===== src/rtl/sid.sv =====
// Package sid: SID register-bus types shared by the bus master and the register block.
// Holds the command format, the bus record driven towards the SID cores and small helpers.
package sid;

  typedef logic [7:0] reg8_t;

  // Bus record seen by the SID register block (MOS6510-style bus cycle).
  typedef struct packed {
    logic       phi2;
    logic       r_w_n;
    logic [4:0] addr;
    reg8_t      data;
    logic       res;
  } bus_i_t;

  typedef enum logic [1:0] {
    OP_WAIT  = 2'd0,
    OP_WRITE = 2'd1,
    OP_READ  = 2'd2,
    OP_RESET = 2'd3
  } bus_op_t;

  typedef struct packed {
    bus_op_t    op;
    logic       chip;
    logic [4:0] addr;
    reg8_t      data;
  } bus_cmd_t;

  typedef enum logic [1:0] {
    ST_IDLE   = 2'd0,
    ST_ACCESS = 2'd1,
    ST_WAIT   = 2'd2,
    ST_RESET  = 2'd3
  } bm_state_t;

  localparam int WAIT_CNT_W = 13;

  // One-hot chip select for SID 0 / SID 1.
  function automatic logic [1:0] chip_sel(input logic chip);
    return chip ? 2'b10 : 2'b01;
  endfunction

  // Number of idle bus cycles a WAIT command occupies; zero still costs one cycle.
  function automatic logic [WAIT_CNT_W-1:0] wait_len(input logic [4:0] addr, input reg8_t data);
    logic [WAIT_CNT_W-1:0] len;
    len = {addr, data};
    return (len == 13'd0) ? 13'd1 : len;
  endfunction

endpackage


===== src/rtl/sid_phi2_gen.sv =====
// sid_phi2_gen: phi2 phase counter. phase runs 0..PHI2_DIV-1, phi2 is low for the first
// half and high for the second half; boundary marks the last clk of every phi2 cycle.
module sid_phi2_gen #(
  parameter int PHI2_DIV = 24,
  parameter int PHASE_W  = $clog2(PHI2_DIV)
) (
  input  logic               clk,
  input  logic               res,
  output logic               phi2,
  output logic [PHASE_W-1:0] phase,
  output logic               boundary
);

  localparam logic [PHASE_W-1:0] LAST    = PHASE_W'(PHI2_DIV - 1);
  localparam logic [PHASE_W-1:0] HALF_M1 = PHASE_W'(PHI2_DIV / 2 - 1);

  generate
    if (((PHI2_DIV % 2) != 0) || (PHI2_DIV < 4)) begin : g_bad_div
      $error("sid_phi2_gen: PHI2_DIV must be even and >= 4");
    end
  endgenerate

  // Phase counter with phi2 registered alongside it so both change on the same edge.
  always_ff @(posedge clk) begin
    if (res) begin
      phase <= '0;
      phi2  <= 1'b0;
    end else if (phase == LAST) begin
      phase <= '0;
      phi2  <= 1'b0;
    end else begin
      phase <= phase + PHASE_W'(1);
      phi2  <= (phase >= HALF_M1);
    end
  end

  assign boundary = (phase == LAST);

endmodule


===== src/rtl/sid_bus_master.sv =====
// sid_bus_master: turns register commands into whole-phi2-cycle SID bus cycles for two chips.
// Configuration macro: SID_BUS_MASTER_READ_EN enables READ bus cycles with rd_valid/rd_data;
// without it a READ costs one idle bus cycle and rd_valid/rd_data are tied low.
module sid_bus_master
  import sid::*;
#(
  parameter int PHI2_DIV   = 24,
  parameter int RES_CYCLES = 10
) (
  input  logic       clk,
  input  logic       res,
  input  logic       cmd_valid,
  output logic       cmd_ready,
  input  bus_cmd_t   cmd,
  output bus_i_t     bus_o,
  output logic [1:0] cs_o,
  input  reg8_t      data_i,
  output logic       rd_valid,
  output reg8_t      rd_data,
  output logic       busy
);

  localparam int PHASE_W   = $clog2(PHI2_DIV);
  localparam int RES_CNT_W = $clog2(RES_CYCLES + 1);
  localparam logic [PHASE_W-1:0]   PRE_LAST = PHASE_W'(PHI2_DIV - 2);
  localparam logic [RES_CNT_W-1:0] RES_LOAD = RES_CNT_W'(RES_CYCLES);

  logic                  phi2_s;
  logic [PHASE_W-1:0]    phase_s;
  logic                  boundary_s;
  logic                  pre_boundary_s;
  logic                  ends_s;
  logic                  take_s;

  bm_state_t             state_r;
  logic [WAIT_CNT_W-1:0] wait_cnt_r;
  logic [RES_CNT_W-1:0]  res_cnt_r;
  logic                  cmd_ready_r;
  logic                  r_w_n_r;
  logic [4:0]            addr_r;
  reg8_t                 data_r;
  logic                  bus_res_r;
  logic [1:0]            cs_r;

  sid_phi2_gen #(
    .PHI2_DIV (PHI2_DIV),
    .PHASE_W  (PHASE_W)
  ) u_phi2_gen (
    .clk      (clk),
    .res      (res),
    .phi2     (phi2_s),
    .phase    (phase_s),
    .boundary (boundary_s)
  );

  assign pre_boundary_s = (phase_s == PRE_LAST);
  assign take_s         = boundary_s & cmd_valid & cmd_ready_r;

  // Does the bus cycle now in progress finish the current command (or is there none)?
  always_comb begin
    ends_s = 1'b1;
    case (state_r)
      ST_IDLE:   ends_s = 1'b1;
      ST_ACCESS: ends_s = 1'b1;
      ST_WAIT:   ends_s = (wait_cnt_r == 13'd1);
      ST_RESET:  ends_s = (res_cnt_r == RES_CNT_W'(1));
      default:   ends_s = 1'b1;
    endcase
  end

`ifdef SID_BUS_MASTER_READ_EN
  logic  rd_pend_r;
  logic  rd_valid_r;
  reg8_t rd_data_r;
`endif

  // Command FSM: accepts at phi2 boundaries and registers every bus field except phi2.
  always_ff @(posedge clk) begin
    if (res) begin
      state_r     <= ST_IDLE;
      wait_cnt_r  <= '0;
      res_cnt_r   <= '0;
      cmd_ready_r <= 1'b0;
      r_w_n_r     <= 1'b1;
      addr_r      <= 5'd0;
      data_r      <= 8'd0;
      bus_res_r   <= 1'b0;
      cs_r        <= 2'b00;
`ifdef SID_BUS_MASTER_READ_EN
      rd_pend_r   <= 1'b0;
      rd_valid_r  <= 1'b0;
      rd_data_r   <= 8'd0;
`endif
    end else begin
      // Ready is raised for exactly the boundary clk of a finishing bus cycle.
      cmd_ready_r <= pre_boundary_s & ends_s;
`ifdef SID_BUS_MASTER_READ_EN
      rd_valid_r <= 1'b0;
      if (boundary_s && (state_r == ST_ACCESS) && rd_pend_r) begin
        rd_valid_r <= 1'b1;
        rd_data_r  <= data_i;
      end
`endif
      if (boundary_s) begin
        if (take_s || ends_s) begin
          // Next bus cycle starts idle unless the new command overrides it below.
          state_r   <= ST_IDLE;
          r_w_n_r   <= 1'b1;
          addr_r    <= 5'd0;
          data_r    <= 8'd0;
          bus_res_r <= 1'b0;
          cs_r      <= 2'b00;
`ifdef SID_BUS_MASTER_READ_EN
          rd_pend_r <= 1'b0;
`endif
        end
        if (take_s) begin
          case (cmd.op)
            OP_WRITE: begin
              state_r <= ST_ACCESS;
              r_w_n_r <= 1'b0;
              addr_r  <= cmd.addr;
              data_r  <= cmd.data;
              cs_r    <= chip_sel(cmd.chip);
            end
            OP_READ: begin
`ifdef SID_BUS_MASTER_READ_EN
              state_r   <= ST_ACCESS;
              addr_r    <= cmd.addr;
              cs_r      <= chip_sel(cmd.chip);
              rd_pend_r <= 1'b1;
`else
              state_r    <= ST_WAIT;
              wait_cnt_r <= 13'd1;
`endif
            end
            OP_RESET: begin
              state_r   <= ST_RESET;
              res_cnt_r <= RES_LOAD;
              bus_res_r <= 1'b1;
            end
            OP_WAIT: begin
              state_r    <= ST_WAIT;
              wait_cnt_r <= wait_len(cmd.addr, cmd.data);
            end
            default: begin
              state_r <= ST_IDLE;
            end
          endcase
        end else if (!ends_s) begin
          case (state_r)
            ST_WAIT:  wait_cnt_r <= wait_cnt_r - 13'd1;
            ST_RESET: res_cnt_r  <= res_cnt_r - RES_CNT_W'(1);
            default:  state_r    <= state_r;
          endcase
        end
      end
    end
  end

  assign bus_o     = '{phi2: phi2_s, r_w_n: r_w_n_r, addr: addr_r, data: data_r, res: bus_res_r};
  assign cs_o      = cs_r;
  assign cmd_ready = cmd_ready_r;
  assign busy      = (state_r != ST_IDLE);

`ifdef SID_BUS_MASTER_READ_EN
  assign rd_valid = rd_valid_r;
  assign rd_data  = rd_data_r;
`else
  logic unused_data_s;
  assign unused_data_s = ^data_i;
  assign rd_valid      = 1'b0;
  assign rd_data       = 8'd0;
`endif

endmodule


===== config.mk =====
export PLATFORM = asap7
export DESIGN_NAME = sid_bus_master
export DESIGN_NICKNAME = d
export VERILOG_FILES = /design/src/rtl/sid.sv /design/src/rtl/sid_phi2_gen.sv /design/src/rtl/sid_bus_master.sv
export SDC_FILE = /design/constraint.sdc
export NUM_CORES = 1
export LEC_CHECK = 0
export ABC_AREA = 1
export BUFFER_PORTS_ARGS = -buffer_cell BUFx2_ASAP7_75t_R
export CAP_MARGIN = 20
export CORE_MARGIN = 1
export CORE_UTILIZATION = 55
export CORNER = TC
export DETAILED_ROUTE_END_ITERATION = 16
export PLACE_DENSITY = 0.79
export SLEW_MARGIN = 20
export SYNTH_ARGS = -nofsm -noshare
export SYNTH_HDL_FRONTEND = slang
export SYNTH_SLANG_ARGS = --single-unit

===== constraint.sdc =====
# times in ps, capacitances in fF
create_clock -name clk -period 560 [get_ports clk]
set_input_delay 84 -clock clk [delete_from_list [all_inputs] [get_ports clk]]
set_output_delay 84 -clock clk [all_outputs]
set_load 0.5 [all_outputs]

Word level (Yosys, flattened, before mapping) --
Cells that the tools add are included.
Storage, ports and cells: output and inout bits 29, flip-flop bits (word level) 43, input port bits 27, word-level logic and storage cells 77
Operators by class: bitwise gates (word level) 3, equal/unequal tests 13, add/sub/neg operators 3, reduce and logical (&&, ||, !) cells 15, order comparisons 1, multiplexer cells 31
Operators by type and width (number):
- $mux W13 | 4
- $pmux W13 S2 | 1
- $mux W8 | 3
- $mux W2 | 8
- $mux W4 | 4
- $mux W5 | 3
- $eq A13 B1 Y1 const B | 1
- $logic_not A13 Y1 | 1
- $sub A13 B1 Y13 const B | 1
- $eq A5 B5 Y1 const B | 2
- $eq A2 B2 Y1 const B | 4
- $reduce_and A4 Y1 | 2
- $reduce_or A2 Y1 | 4
- $mux W1 | 6
- $pmux W2 S3 | 1
- $reduce_bool A2 Y1 | 3
- $add A5 B1 Y5 const B | 1
- $ge A5 B4 Y1 const B | 1
- $eq A2 B1 Y1 const B | 2
- $eq A4 B1 Y1 const B | 1
- $logic_not A2 Y1 | 2
- $ne A2 B1 Y1 const B | 2
- $sub A4 B1 Y4 const B | 1
- $and A1 B1 Y1 | 3
- 5 further kinds | 5

Longest topological paths before layout --
Gate-level depths: netlist (run 1).
word-level depth 8, gate-level depth with buffers 10, gate-level depth less buffers 9

Cells and area by module --
A second synthesis (run 1) with hierarchy kept.
Unflattened totals: cell total of the unflattened synthesis 362, area, all modules 41.014 um2
Modules (own cells, without submodules):
- sid_bus_master | cells each 324, times used 1, sequential area each 10.789 um2, area an instance 36.217 um2
- sid_phi2_gen | cells each 38, times used 1, sequential area each 1.750 um2, area an instance 4.797 um2

Least setup slack after synthesis (run 1) --
OpenSTA, ideal clock, no wires.
kind input to register, from input port cmd_valid, to register wait_cnt_r[1], arrival 267.5 ps, data required time 539.5 ps, slack 272.0 ps, stages 9, path buffers 1, setup time 20.5 ps, cells stage by stage INVx2 > NOR2x1 > NAND3x2 > NOR2x2 > AOI21x1 > OAI21x1 > BUFx6f > AND2x2 > NOR2x2
On the way: longest elaborated chain between the ends 4, elaborated cells on any way between the ends 7, classes of those cells eq/ne (2); mux (1); bitwise (2); reduce/logical (2)
Ends and longest elaborated chain:
- from (decl) | RTL line sid_bus_master.sv:12 | input logic cmd_valid,
- $and A1 B1 Y1 * (2 in a row) | RTL line sid_bus_master.sv:57 | assign take_s = boundary_s & cmd_valid & cmd_ready_r;
- $ne A3 B1 Y1 (no line), or another cell as far along
- $reduce_and A4 Y1 (no line)
- to (signal assigned) | RTL line sid_bus_master.sv:144 | wait_cnt_r <= wait_len(cmd.addr, cmd.data);
- to (signal assigned) | RTL line sid_bus_master.sv:152 | ST_WAIT: wait_cnt_r <= wait_cnt_r - 13'd1;
- to (decl) | RTL line sid_bus_master.sv:36 | logic [WAIT_CNT_W-1:0] wait_cnt_r;
Every way passes the cells marked *; elsewhere a longest branch is shown, timed or not. A chain may end at the register's enable or synchronous reset.

Worst setup path after layout (run 1) --
from register u_phi2_gen.phase[1], to register wait_cnt_r[11]
On the way: longest elaborated chain between the ends 5, elaborated cells on any way between the ends 8, classes of those cells eq/ne (3); mux (1); bitwise (2); reduce/logical (2)
Ends and longest elaborated chain:
- from (decl) | RTL line sid_phi2_gen.sv:10 | output logic [PHASE_W-1:0] phase,
- from (signal assigned) | RTL line sid_phi2_gen.sv:32 | phase <= phase + PHASE_W'(1);
- $eq A5 B5 Y1 * | RTL line sid_phi2_gen.sv:37 | assign boundary = (phase == LAST);
- $and A1 B1 Y1 (2 in a row) | RTL line sid_bus_master.sv:57
- $ne A3 B1 Y1 (no line), or another cell as far along
- $reduce_and A4 Y1 (no line)
Marked as above.

==> impl_results.md, run 1 <==
- Status: completed
- Die width: 10.8 um
- Hold depth: 3
- Multi-input gate area: 25.4 um2
- Antenna Cells: 0
- Share of layout cells above drive strength 1: 0.258
- Die height: 10.8 um
- Final ANT Viol Nets: 0
- Most common cell after layout, fill and taps aside: NAND2x1
- Crit. End Element: flip-flop
- Pleak: 44.2 nW
- CP max-delay cell: OAI21x1
- Worst hold path endpoint: data_r[0]
- Critical path, cell by cell: NOR2x2 > NAND2x2 > NOR2x2 > AND3x1 > OAI21x1 > NOR2x1 > NOR2x1
- Port bufs: 38
- Post-DP HPWL: 568 um
- CP required: 600 ps
- Initial DRT Pass Iterations: 2
- DRT Wirelength: 727 um
- Post-Place Cells: 444
- Final min period: 389 ps
- Power Density: 3590 nW/um2
- First-pass GRT wire length: 1180 um
- Min-delay src: cmd[0]
- Drt wl/cell: 1.61 um
- Post-CTS setup buffers: 0
- Final Non-Filler Cells: 452
- Initial DRC Count: 34
- Avg Cell Area, Syn: 0.119 um2
- Worst r2r dst: wait_cnt_r[11]
- Clock-pin slew on the worst setup and hold paths: 45 ps
- Post-Route Setup TNS: 0 ps
- Clk Latency, worst-skew pair: 57 ps
- Asr flop ratio synth: 0
- IO Count: 56
- Top FF cell, synth: DFFHQNx1
- Worst Setup Start Kind: flip-flop
- Simple-Gate Fraction of Synth Area: 0.349
- Clock Skews: 7.42 ps
- Largest net degree at the start of global routing: 28
- Worst-case reg-to-reg path depth: 7
- Complex-gate fraction of the synthesized area: 0.210
- Syn-to-layout area delta: 8.70%
- Worst slew pin tran: 211 ps
- Fillers: 439
- Synth Warn #: 1
- Max IR drop VDD: 1640 uV
- Hold WC Path Type: in -> reg
- Synth Register Bits: 43
- Most frequent cells in the layout: NAND2x1, INVx1, DFFHQNx1, BUFx2, AOI21x1
- Slew HR: 0.341
- Final Hold Fails: 0
- Reg2reg setup slack: 171 ps
- Placement Rows: 32
- Vias in the first global route: 2669
- Longest Clk Path Bufs: 2
- Clock sink count: 43
- Num CTS Buffers: 5
- Core Region: 75.6 um2
- MaxCap Viol Count: 0
- Setup Viol. Count Final: 0
- Grt total ovfl: 0
- Critical path data arrival time: 429 ps
- Gpl congestion: 0.549
- Final Max Slew Viols: 0
- Post-synthesis xor/xnor area fraction: 0.0338
- Clock tree root buffer cell: BUFx2
- Adder-cell share of the synthesized area: 0
- Critical path type: reg -> reg
- Distinct cells, synth: 31
- H-Tree Depth: 2
- Via/cell ratio: 6.19
- Slowest Stage Delay on Critical Path: 100 ps
- Vias: 2799
- # DRC: 0
- TritonCTS clock tree: done
- Cts hold-fix bufs: 0
- Fin nets: 414
- Tcrit/Tclk final: 0.694
- Die area: 117 um2
- RSZ-0062 raised after global routing: false
- Sequential cell area fraction in the yosys report: 0.293
- Register cell area after layout: 12.5 um2
- Initial core utilization: 0.566
- Combinational family with the most area after synthesis: simple AND/OR/NAND/NOR gates
- FF-to-FF Start: u_phi2_gen.phase[1]
- Cells after Synth: 359
- Syn Std Cell Area: 42.7 um2
- GRT Total Usage: 0.0803
- Post_cts resized: 0
- Peak Freq: 2570 MHz
- Worst Path Max Fanout: 20
## Yosys cell counts, types with 5 or more instances
master / count / area share
INVx1: 49 / 0.050
INVx2: 5 / 0.0068
XOR2x2: 6 / 0.023
AOI21x1: 36 / 0.098
AND3x1: 8 / 0.016
NAND2x1: 60 / 0.12
DFFHQNx1: 43 / 0.29
AND2x2: 15 / 0.031
NOR2x2: 12 / 0.041
NOR2x1: 32 / 0.065
BUFx2: 18 / 0.031
OAI21x1: 28 / 0.076
NAND2x2: 7 / 0.024
## metal layers
metal / routed length (um) / vias up / track usage / part of all wire
M7: 0 / - / 0 / 0
M6: 0 / 0 / 0 / 0
M5: 24 / 0 / 0.0215 / 0.033
M4: 69 / 27 / 0.0217 / 0.095
M3: 352 / 147 / 0.164 / 0.48
M2: 280 / 1473 / 0.181 / 0.39
M1: - / 1152 / - / -
## critical path: cells and delay by family, from the launching register on
kind / cells / cell delay [ps]
AOI/OAI and AO/OA: 1 / 100
DFF: 1 / 77
and+or+nand+nor: 6 / 188
## logic make-up (layout without fill, tap and decap cells)
group / Yosys count / in the layout
DFF: 43 / 43
AOI/OAI and AO/OA: 77 / 77
and+or+nand+nor: 149 / 149
other: 1 / 9
xor gates and xnor gates: 9 / 9
buffers and inverters: 80 / 101
## worst max path at each step
stage | start | to | slack, ps | depth (start not counted)
4_1_cts | u_phi2_gen.phase[1] | wait_cnt_r[11] | 178 | 7
6_report | u_phi2_gen.phase[1] | wait_cnt_r[11] | 171 | 7
3_3_place_gp | cmd_valid | wait_cnt_r[2] | 158 | 9
3_5_place_dp | cmd_valid | wait_cnt_r[1] | 158 | 9
5_1_grt | u_phi2_gen.phase[0] | wait_cnt_r[10] | 166 | 7
2_1_floorplan | cmd_valid | wait_cnt_r[1] | 272 | 9
## sequential cells by signal, indices dropped and copies added (netlist names)
signal,flops
wait_cnt_r,13
data_r,8
addr_r,5
u_phi2_gen.phase,5
res_cnt_r,4
cs_o,2
state_r,2
bus_res_r,1
cmd_ready,1
r_w_n_r,1
u_phi2_gen.phi2,1
## cell type report
class,instances,share of cell area
clock buffers,8,0.0223
inverters,55,0.0540
multi-input cells,235,0.546
flip-flops and latches,43,0.270
well taps,64,0.0402
tie cells,9,0.00847
repair buffers,38,0.0596
## stage by stage
| step | instance area [um2] | setup WS (ps) | total power, W | hold WS, ps | util |
|---|---|---|---|---|---|
| 2_1_floorplan | 43.1 | 272 | 0.000103 | 63.3 | - |
| 3_3_place_gp | 45.4 | 158 | 0.000106 | 65.9 | 0.601 |
| 3_5_place_dp | 45.4 | 158 | 0.000106 | 64.6 | 0.601 |
| 4_1_cts | 46.5 | 178 | 0.000168 | 47.2 | 0.615 |
| 5_1_grt | 46.5 | 166 | 0.000171 | 43.8 | 0.615 |
| 6_report | 46.5 | 171 | 0.000167 | 47.9 | 0.615 |
## power by group
group          switching [W]  internal (W)
Sequential       0.000000673     0.0000904
Combinational     0.00000755    0.00000357
Clock              0.0000313     0.0000332
Power figures use the tool's default switching activity.
==> run 2, diff against run 1 <==
==> constraint.sdc (replaced) <==
# times in ps, capacitances in fF
create_clock -name clk -period 410 [get_ports clk]
set_input_delay 61.5 -clock clk [delete_from_list [all_inputs] [get_ports clk]]
set_output_delay 61.5 -clock clk [all_outputs]
set_load 0.5 [all_outputs]
==> run 2 against run 1 <==
  * Sequential share of layout area unchanged
  * Power up 24%
  * Largest cell class unchanged
  * Clock skew down 1.8 ps
  * Largest power group unchanged
  * Critical path depth up 2
==> impl_results.md, run 2 (synthesis gave the netlist of run 1 again) <==
- Fin nets: 418
- CP required: 451 ps
- M3 WL: 352 um
- FF-to-FF Start: u_phi2_gen.phase[3]
- Final min period: 327 ps
- Power Density: 4460 nW/um2
- Longest Clk Path Bufs: 2
- Post-DP HPWL: 581 um
- # DRC: 0
- Post_cts resized: 0
- Wire length on M4: 68 um
- Initial core utilization: 0.566
- Fillers: 420
- Via/cell ratio: 6.16
- Worst-case reg-to-reg path depth: 9
- Crit. Startpoint: u_phi2_gen.phase[3]
- Die area: 117 um2
- Post-Route Setup TNS: 0 ps
- Worst slew pin tran: 186 ps
- Die width: 10.8 um
- M2 WL: 278 um
- Clk Latency, worst-skew pair: 56 ps
- Largest net degree at the start of global routing: 27
- Num CTS Buffers: 5
- RSZ-0062 raised after global routing: false
- Largest Register: wait_cnt_r
- Final Power: 0.000207 W
- Grt total ovfl: 0
- Cts hold-fix bufs: 0
- Syn-to-layout area delta: 8.70%
- Die height: 10.8 um
- Final Hold Fails: 0
- Peak Freq: 3060 MHz
- Final instance area: 46.5 um2
- Initial DRC Count: 48
- Critical path data arrival time: 368 ps
- Most common cell after layout, fill and taps aside: NAND2x1
- Share of layout cells above drive strength 1: 0.263
- Crit. End Element: flip-flop
- Clock tree root buffer cell: BUFx2
- Reg2reg setup slack: 83 ps
- Slew HR: 0.417
- MaxCap Viol Count: 0
- GRT Total Usage: 0.0812
- Worst Path Max Fanout: 10
- Port bufs: 38
- Setup Viol. Count Final: 0
- Status: completed
- Critical path type: reg -> reg
- Placement Rows: 32
- Worst setup endpoint: wait_cnt_r[0]
- DRT Wirelength: 728 um
- Max IR drop VDD: 1460 uV
- Final Max Slew Viols: 0
- Drt wl/cell: 1.60 um
- Clock sink count: 43
- First-pass GRT wire length: 1200 um
- Worst Setup Start Kind: flip-flop
- Antenna Cells: 0
- Post-CTS setup buffers: 0
- Core Region: 75.6 um2
- Max reg flops: 13
- H-Tree Depth: 2
- Gpl congestion: 0.529
- Tcrit/Tclk final: 0.798
- Final ANT Viol Nets: 0
- Clock-pin slew on the worst setup and hold paths: 41 ps
- Vias: 2801
- IO Count: 56
- Initial DRT Pass Iterations: 3
- Worst r2r dst: wait_cnt_r[0]
- Regs by FF count: wait_cnt_r (13), data_r (8)
- TritonCTS clock tree: done
- Pleak: 44.4 nW
- Vias in the first global route: 2657
- Hold WC Path Type: in -> reg
- Most frequent cells in the layout: NAND2x1, INVx1, DFFHQNx1, BUFx2, AOI21x1
- Clock Skews: 5.61 ps
- Final hold slack: 26.8 ps
- Placed inst area: 45.8 um2
[run 2: cell types whose count changed in the layout (fill, tap and decap cells not counted)]
cell and delta:
BUFx3 +4, BUFx10 +1, BUFx24 -1, BUFx4f -1
[run 2: worst max-delay path, stage by stage (launching register included)]
cell	delay, ps
DFFHQNx1	75
INVx3	15
NOR2x2	20
INVx2	15
NOR2x2	27
AND3x1	62
OAI21x1	20
BUFx3	33
AND2x2	29
NOR2x2	10
[run 2: layer usage]
layer	vias to the layer above	part of all wire	GRT usage
M6	0	0	0
M4	30	0.093	0.0217
M1	1159	-	-
M7	-	0	0
M2	1489	0.38	0.182
M5	0	0.038	0.0248
M3	123	0.48	0.165
[run 2: worst min-delay path by stage]
stage	end	cells after the start	startpoint	slack, ps
after CTS	data_r[0]	3	cmd[0]	26
after global routing	cs_o[1]	3	cmd[13]	23
after global placement	r_w_n_r	3	r_w_n_r	66
final	data_r[0]	3	cmd[0]	27
after floorplan	r_w_n_r	3	r_w_n_r	63
after detailed placement	r_w_n_r	3	r_w_n_r	68
[run 2: final cells by class]
cell class / instances / area (um2) / share of cell area
Tap cell: 64 / 1.87 / 0.0402
Sequential cell: 43 / 12.5 / 0.270
Inverter: 55 / 2.51 / 0.0540
Tie cell: 9 / 0.394 / 0.00847
Multi-Input combinational cell: 235 / 25.4 / 0.546
Clock buffer: 7 / 0.685 / 0.0147
Timing Repair Buffer: 42 / 3.12 / 0.0671
[run 2: through the flow]
step,util,cells,setup slack (ps)
after global routing,0.615,455,71.4
final,0.615,455,82.9
after global placement,0.606,448,94.0
after CTS,0.615,455,86.3
after detailed placement,0.606,448,92.3
after floorplan,-,367,129
[run 2: where the power goes]
group	internal, W	switching (W)
registers	0.000124	0.000000873
clock network	0.0000271	0.0000406
logic	0.00000497	0.0000103
